<file path="src/rtl/spi_master_ad9634_mc.sv">
// rtl/spi_master_ad9634_mc.sv - SPI master for AD9634-class ADC register access
// Mode 0 frame: 16-bit instruction then DATA_W data bits, with SDIO turnaround on reads.
module spi_master_ad9634_mc #(
   parameter int CLK_DIV  = 4,
   parameter int DATA_W   = 8,
   parameter int NUM_CS   = 2,
   parameter int CS_SETUP = 2,
   parameter int CS_HOLD  = 2,
   parameter int CS_IDLE  = 4
) (
   input  logic                    clk,
   input  logic                    rst_n,
   input  logic                    cmd_valid,
   output logic                    cmd_ready,
   input  logic                    cmd_rw,
   input  logic [12:0]             cmd_addr,
   input  logic [DATA_W-1:0]       cmd_wdata,
   input  logic [$clog2(NUM_CS):0] cmd_cs_sel,
   output logic                    rsp_valid,
   output logic [DATA_W-1:0]       rsp_rdata,
   output logic                    rsp_err,
   output logic                    busy,
   output logic                    spi_sclk,
   output logic                    spi_mosi,
   output logic                    spi_mosi_oe,
   input  logic                    spi_miso,
   output logic [NUM_CS-1:0]       spi_cs_n
);
   localparam int N  = 16 + DATA_W;
   localparam int SW = $clog2(NUM_CS) + 1;

   typedef enum logic [2:0] {IDLE, SETUP, SHIFT, HOLD, GAP} state_t;

   state_t            state;
   logic [N-1:0]      tx;
   logic [DATA_W-1:0] rx;
   logic              rw;
   logic [15:0]       cnt;
   logic [15:0]       div_cnt;
   logic [5:0]        bit_cnt;

   always_ff @(posedge clk or negedge rst_n) begin
      if (!rst_n) begin
         state       <= IDLE;
         tx          <= '0;
         rx          <= '0;
         rw          <= 1'b0;
         cnt         <= '0;
         div_cnt     <= '0;
         bit_cnt     <= '0;
         cmd_ready   <= 1'b1;
         busy        <= 1'b0;
         rsp_valid   <= 1'b0;
         rsp_rdata   <= '0;
         rsp_err     <= 1'b0;
         spi_sclk    <= 1'b0;
         spi_mosi    <= 1'b0;
         spi_mosi_oe <= 1'b0;
         spi_cs_n    <= '1;
      end else begin
         rsp_valid <= 1'b0;
         case (state)
            IDLE: if (cmd_valid) begin
               cmd_ready <= 1'b0;
               busy      <= 1'b1;
               rw        <= cmd_rw;
               tx        <= {cmd_rw, 2'b00, cmd_addr, cmd_wdata & {DATA_W{!cmd_rw}}};
               rx        <= '0;
               if (cmd_cs_sel >= SW'(NUM_CS)) begin
                  rsp_valid <= 1'b1;
                  rsp_err   <= 1'b1;
                  rsp_rdata <= '0;
                  state     <= GAP;
                  cnt       <= 16'(CS_IDLE - 1);
               end else begin
                  spi_cs_n    <= ~(NUM_CS'(1) << cmd_cs_sel);
                  spi_mosi    <= cmd_rw;
                  spi_mosi_oe <= 1'b1;
                  state       <= SETUP;
                  cnt         <= 16'(CS_SETUP - 1);
               end
            end
            SETUP: if (cnt == 16'd0) begin
               state    <= SHIFT;
               spi_sclk <= 1'b1;
               rx       <= {rx[DATA_W-2:0], spi_miso};
               div_cnt  <= 16'(CLK_DIV - 1);
               bit_cnt  <= '0;
            end else begin
               cnt <= cnt - 16'd1;
            end
            SHIFT: if (div_cnt != 16'd0) begin
               div_cnt <= div_cnt - 16'd1;
            end else if (spi_sclk) begin
               spi_sclk <= 1'b0;
               div_cnt  <= 16'(CLK_DIV - 1);
               tx       <= tx << 1;
               // Reads release SDIO once the last instruction bit has been clocked.
               if (rw && bit_cnt >= 6'd15) begin
                  spi_mosi    <= 1'b0;
                  spi_mosi_oe <= 1'b0;
               end else begin
                  spi_mosi <= tx[N-2];
               end
            end else if (bit_cnt == 6'(N - 1)) begin
               state <= HOLD;
               cnt   <= 16'(CS_HOLD - 1);
            end else begin
               spi_sclk <= 1'b1;
               div_cnt  <= 16'(CLK_DIV - 1);
               bit_cnt  <= bit_cnt + 6'd1;
               rx       <= {rx[DATA_W-2:0], spi_miso};
            end
            HOLD: if (cnt == 16'd0) begin
               spi_cs_n    <= '1;
               spi_mosi    <= 1'b0;
               spi_mosi_oe <= 1'b0;
               rsp_valid   <= 1'b1;
               rsp_err     <= 1'b0;
               rsp_rdata   <= rw ? rx : '0;
               state       <= GAP;
               cnt         <= 16'(CS_IDLE - 1);
            end else begin
               cnt <= cnt - 16'd1;
            end
            GAP: if (cnt == 16'd0) begin
               state     <= IDLE;
               cmd_ready <= 1'b1;
               busy      <= 1'b0;
            end else begin
               cnt <= cnt - 16'd1;
            end
            default: state <= IDLE;
         endcase
      end
   end
endmodule

</file>
<file path="config.mk">
export PLATFORM = ihp-sg13g2
export DESIGN_NAME = spi_master_ad9634_mc
export DESIGN_NICKNAME = d
export VERILOG_FILES = /design/src/rtl/spi_master_ad9634_mc.sv
export SDC_FILE = /design/constraint.sdc
export NUM_CORES = 1
export LEC_CHECK = 0
export BUFFER_PORTS_ARGS = -buffer_cell sg13g2_buf_2
export CORE_ASPECT_RATIO = 0.9
export CORE_UTILIZATION = 64
export CTS_BUF_LIST = sg13g2_buf_16
export CTS_CLUSTER_DIAMETER = 30
export DETAILED_ROUTE_END_ITERATION = 12
export PLACE_DENSITY = 0.91
export SLEW_MARGIN = 5
export SYNTH_ARGS = -nofsm -noshare
export SYNTH_HDL_FRONTEND = slang
export SYNTH_SLANG_ARGS = --single-unit
</file>
<file path="constraint.sdc">
create_clock -name clk -period 3.15 [get_ports clk]
set_clock_uncertainty 0.05 [all_clocks]
set_input_delay 0.1575 -clock clk [delete_from_list [all_inputs] [get_ports clk]]
set_output_delay 0.1575 -clock clk [all_outputs]
set_load 0.01 [all_outputs]
</file>
# Yosys cells after proc, flatten, opt, wreduce, memory -nomap -nowiden

Cells that the tools add are included.

Bitwise operators: 2
Equal/unequal tests: 19
Order comparisons: 2
Add/subtract/negate cells: 3
Reduce and logical (&&, ||, !) cells: 26
Muxes and demuxes: 75
Shift operators: 1

Operators by type and width:

| kind                  | count |
|---|---|
| $mux 16               | 10 |
| $mux 8                | 9 |
| $mux 23               | 3 |
| $pmux 16 s4           | 1 |
| $pmux 23 s2           | 1 |
| $pmux 16 s2           | 1 |
| $sub 16x1->16 const B | 2 |
| $ne 2x2->1 const B    | 13 |
| $mux 3                | 8 |
| $mux 6                | 4 |
| $pmux 8 s3            | 1 |
| $mux 1                | 22 |
| $reduce_and 6->1      | 3 |
| $logic_not 16->1      | 1 |
| $pmux 8 s2            | 1 |
| $reduce_bool 16->1    | 1 |
| $pmux 3 s5            | 1 |
| $reduce_and 7->1      | 2 |
| $pmux 6 s2            | 1 |
| $reduce_and 4->1      | 3 |
| $pmux 1 s2            | 5 |
| $reduce_and 3->1      | 3 |
| $and 8x8->8           | 1 |
| $mux 2                | 4 |
| other kinds (21)      | 27 |

Output and inout port bits: 17
Register bits after elaboration: 90
Logic and storage cells: 144
Bits of input ports: 28

# Depth between registers and ports, before layout

Word-level depth: 6
Depth in mapped cells: 11
Gate-level depth less buffers: 6

# Worst setup path before layout

Ideal clock, no wire load.

Kind: register to register
Start: reg cnt[0]
End: reg rx[0]
Period minus slack after synthesis: 1.502 ns
Path slack: 1.648 ns
Arrival: 1.335 ns
Setup time: 0.118 ns
Buffers on the path: 3
Data required time: 2.982 ns
Cell stages (with the launch flop): 10
Cells stage by stage: dfrbpq_1 > buf_8 > nor3_2 > and4_1 > buf_8 > nand3_1 > a221oi_1 > nand2_2 > buf_8 > mux2_1

Word-level cells in the longest chain between the ends: 3

RTL lines:

| what                              | line | RTL |
|---|---|---|
| start, declared                   | 38   | `logic [15:0] cnt;` |
| start signal, assigned            | 74   | `cnt <= 16'(CS_IDLE - 1);` |
| start signal, assigned            | 80   | `cnt <= 16'(CS_SETUP - 1);` |
| start signal, assigned            | 90   | `cnt <= cnt - 16'd1;` |
| $logic_not 16->1                  | 83   | `SETUP: if (cnt == 16'd0) begin` |
| $ne 2x2->1 (no source line)       | n/a  |  |
| $reduce_and 6->1 (no source line) | n/a  |  |
| end signal, assigned              | 86   | `rx <= {rx[DATA_W-2:0], spi_miso};` |
| end signal, assigned              | 112  | `rx <= {rx[DATA_W-2:0], spi_miso};` |
| end, declared                     | 36   | `logic [DATA_W-1:0] rx;` |

Every way passes these cells.
A chain may end at the register's enable or synchronous reset.

# Worst setup path in the final report

Start: reg div_cnt[7]
End: reg tx[15]

Word-level cells in the longest chain between the ends: 3

RTL lines:

| what                              | line | RTL |
|---|---|---|
| start, declared                   | 39   | `logic [15:0] div_cnt;` |
| start signal, assigned            | 87   | `div_cnt <= 16'(CLK_DIV - 1);` |
| start signal, assigned            | 93   | `div_cnt <= div_cnt - 16'd1;` |
| start signal, assigned            | 96   | `div_cnt <= 16'(CLK_DIV - 1);` |
| $reduce_bool 16->1                | 92   | `SHIFT: if (div_cnt != 16'd0) begin` |
| $ne 2x2->1 (no source line)       | n/a  |  |
| $reduce_and 4->1 (no source line) | n/a  |  |
| end signal, assigned              | 67   | `tx <= {cmd_rw, 2'b00, cmd_addr, cmd_wdata & {DATA_W{!cmd_rw}}};` |
| end signal, assigned              | 97   | `tx <= tx << 1;` |
| end, declared                     | 35   | `logic [N-1:0] tx;` |

Every way passes these cells.

==> results.json <==
{
  "status": "complete, but fails checks",
  "violations": "max-fanout violations",
  "fin_setup_tns_ns": 0,
  "num_rows": 28,
  "grt.metal2_usage_pct": 25.2,
  "hold_viol_final": 0,
  "cp_num_cells": 9,
  "leakage_nw": 279,
  "slowest_stage": "a221oi_1",
  "reg2reg_from": "div_cnt[7]$_DFFE_PN0P_",
  "maxSlewHeadroom_pct": 76.9,
  "syn_nets": 564,
  "antenna_found_initial": 0,
  "syn_avg_cell_area_sq_um": 16.0,
  "min_path_cells": 3,
  "routedWlPerCell_microns": 27.0,
  "layout.nets": 631,
  "die_area_sq_um": 22700,
  "numCtsBuffers": 17,
  "crit_type": "reg -> reg",
  "synth_cell_types": 34,
  "start_util_pct": 66.8,
  "crit_path_end_kind": "register",
  "wl_microns": 16400,
  "cp.arrival_ns": 2.37,
  "metal4_usage_pct": 0.874,
  "drv_cap": 0,
  "ir_worst_vdd_v": 0.0130,
  "overflow": 0,
  "route.detailed.drc": 0,
  "vias": 4179,
  "cts-resized-gates": 0,
  "worst_pin_slew_ns": 0.580,
  "cts.sink_count": 90,
  "globalplace.congestion": 0.514,
  "critPathLaunch": "div_cnt[7]$_DFFE_PN0P_",
  "yosys_warnings": 1,
  "cp_max_fo": 8,
  "layout_common_cells": "90 x dfrbpq_1, 72 x a21oi_1, 62 x o21ai_1, 48 x nor2_1, 46 x inv_1",
  "p_per_area_nw_per_um2": 463,
  "clk_latency_ns": 0.21,
  "die_x_microns": 157,
  "grt_max_degree": 17,
  "grt_pass1_wl_microns": 27200,
  "grtUsagemetal3_pct": 15.8,
  "diodes": 0,
  "cts-root-buf": "buf_16",
  "cpMostUsedCell": "buf_1",
  "reg2reg_depth": 9,
  "cpPeakStageDelay_ns": 0.52,
  "final.period_utilization_pct": 74.1,
  "ys_seq_area_share_pct": 51.4,
  "syn_inst": 536,
  "die_h_microns": 145,
  "drt_iter0_drc": 263,
  "grt_pass1_vias": 4144,
  "viasPerCell": 6.88,
  "setup_viol": 0,
  "drv_fanout": 1,
  "drtPass1Iterations": 4,
  "clock.fmax_mhz": 429,
  "cts_setup_buffers": 0,
  "hold_class": "in -> reg",
  "dr_wl_metal3_microns": 7150,
  "required_ns": 3.19,
  "period_needed_ns": 2.33,
  "min-delay-start": "cmd_wdata[0]",
  "grt_setup_unrepaired": "false",
  "coreArea_sq_um": 12900,
  "start_kind": "register",
  "cts_hold_buffers": 0,
  "critPathTopFamily": "simple AND/OR/NAND/NOR gates",
  "nWellTaps": 0,
  "whs_ns": 0.0689,
  "io-pin-count": 45,
  "port_buffers": 44,
  "rrSetupSlack_ns": 0.82,
  "final_common_cell": "dfrbpq_1",
  "hpwl_microns": 11300,
  "clkTransAtPathRegs_ns": 0.03,
  "drive_gt1_share_pct": 11.4,
  "wl_metal4_microns": 1090,
  "cts.path.max_buffers": 2,
  "cp_cell_sequence": "nor4_1, and4_1, nand2_1, a221oi_1, buf_1, buf_2, buf_1, nor2_1, a21oi_1",
  "route.layer.metal2.wl_microns": 8110,
  "track_usage_pct": 10.3,
  "antenna_left": 0,
  "synth-seq-cells": 90,
  "cts-htree-levels": 4,
  "area_delta_synth_final_pct": 12.4,
  "grt_busiest_layer": "Metal2",
  "cp_num_buf_inv": 3,
  "maxSlewViolCount": 0,
  "synth_area_sq_um": 8580,
  "cts_tree": "built"
}
-- sequential cells by signal (all words and copies together), names as in the netlist --
register     cells
tx              23
cnt             16
div_cnt         16
rsp_rdata        8
rx               8
bit_cnt          6
state            3
spi_cs_n         2
busy             1
cmd_ready        1
rsp_err          1
rsp_valid        1
rw               1
spi_mosi         1
spi_mosi_oe      1
spi_sclk         1
-- cells in the mapped netlist --
master,n,area (sq um)
mux2_2,1,20.0
nand3_1,6,54.4
buf_1,14,102
dfrbpq_1,90,4410
nor3_2,2,32.7
xnor2_1,1,14.5
buf_8,6,142
nor2_1,48,348
nand2_2,1,10.9
nor2b_1,4,36.3
nand2_1,45,327
inv_2,2,14.5
xor2_1,1,14.5
a221oi_1,6,87.1
buf_2,8,72.6
inv_1,40,218
buf_4,8,116
nor3_1,11,99.8
a21o_1,8,102
nand4_1,7,76.2
and4_1,3,43.5
nor4_1,4,43.5
or4_1,2,29.0
nand3b_1,3,38.1
a22oi_1,17,184
or2_1,4,36.3
a21oi_1,72,653
mux2_1,11,200
and3_1,11,140
or3_1,2,25.4
nand2b_1,8,72.6
and2_1,27,245
nor2_2,1,10.9
o21ai_1,62,562
-- logic make-up after synthesis --
logic type                Yosys count  synth area share (%)
AOI/OAI and AO/OA                 165                  18.5
xor gates and xnor gates            2                 0.338
buffers and inverters              78                  7.74
DFF                                90                  51.4
muxes                              12                  2.56
and+or+nand+nor                   189                  19.5
-- worst reg2reg max path: cells and delay by family (launching register included) --
family / cells / stage delay (ns)
AND/OR/NAND/NOR: 4 / 0.79
AO/OA/AOI/OAI: 2 / 0.59
buffers and inverters: 3 / 0.57
flip-flops: 1 / 0.21
-- final cells by class --
class	count	area, sq um
repair buffers	84	691
flip-flops and latches	90	4410
clock inverters	6	32.7
fillers	493	3210
clock buffers	17	771
inverters	42	232
multi-input cells	368	3510
-- power breakdown --
group	switching, W	internal, W	total [W]
registers	0.000179	0.00203	0.00221
clock network	0.000355	0.000784	0.00114
logic	0.000705	0.000411	0.00112
-- metal layers --
| layer | part of all wire (%) | vias to the layer above |
|---|---|---|
| Metal5 | 0.18 | - |
| Metal4 | 6.7 | 6 |
| Metal3 | 44 | 191 |
| Metal2 | 50 | 1931 |
| Metal1 | - | 2051 |
-- worst paths after layout --
| check | end |
|---|---|
| max | tx[15]$_DFFE_PN0P_ |
| min | tx[0]$_DFFE_PN0P_ |
| max reg2reg | tx[15]$_DFFE_PN0P_ |
| min reg2reg | rsp_rdata[1]$_DFFE_PN0P_ |
| max in group asynchronous | tx[3]$_DFFE_PN0P_ |
| min in group asynchronous | rx[5]$_DFFE_PN0P_ |
-- metrics by stage --
step                      setup slack (ns)  utilization [%]  instance area, sq um  power, W  cells
after floorplan                       1.65                -                  8580   0.00306    536
after global placement                1.09             68.8                  8840   0.00320    584
after detailed placement             0.863             68.8                  8840   0.00327    584
after CTS                            0.884             75.0                  9640   0.00444    607
after global routing                 0.635             75.0                  9640   0.00467    607
final                                0.817             75.0                  9640   0.00447    607
Note: power is estimated with default switching activity, not from simulation.
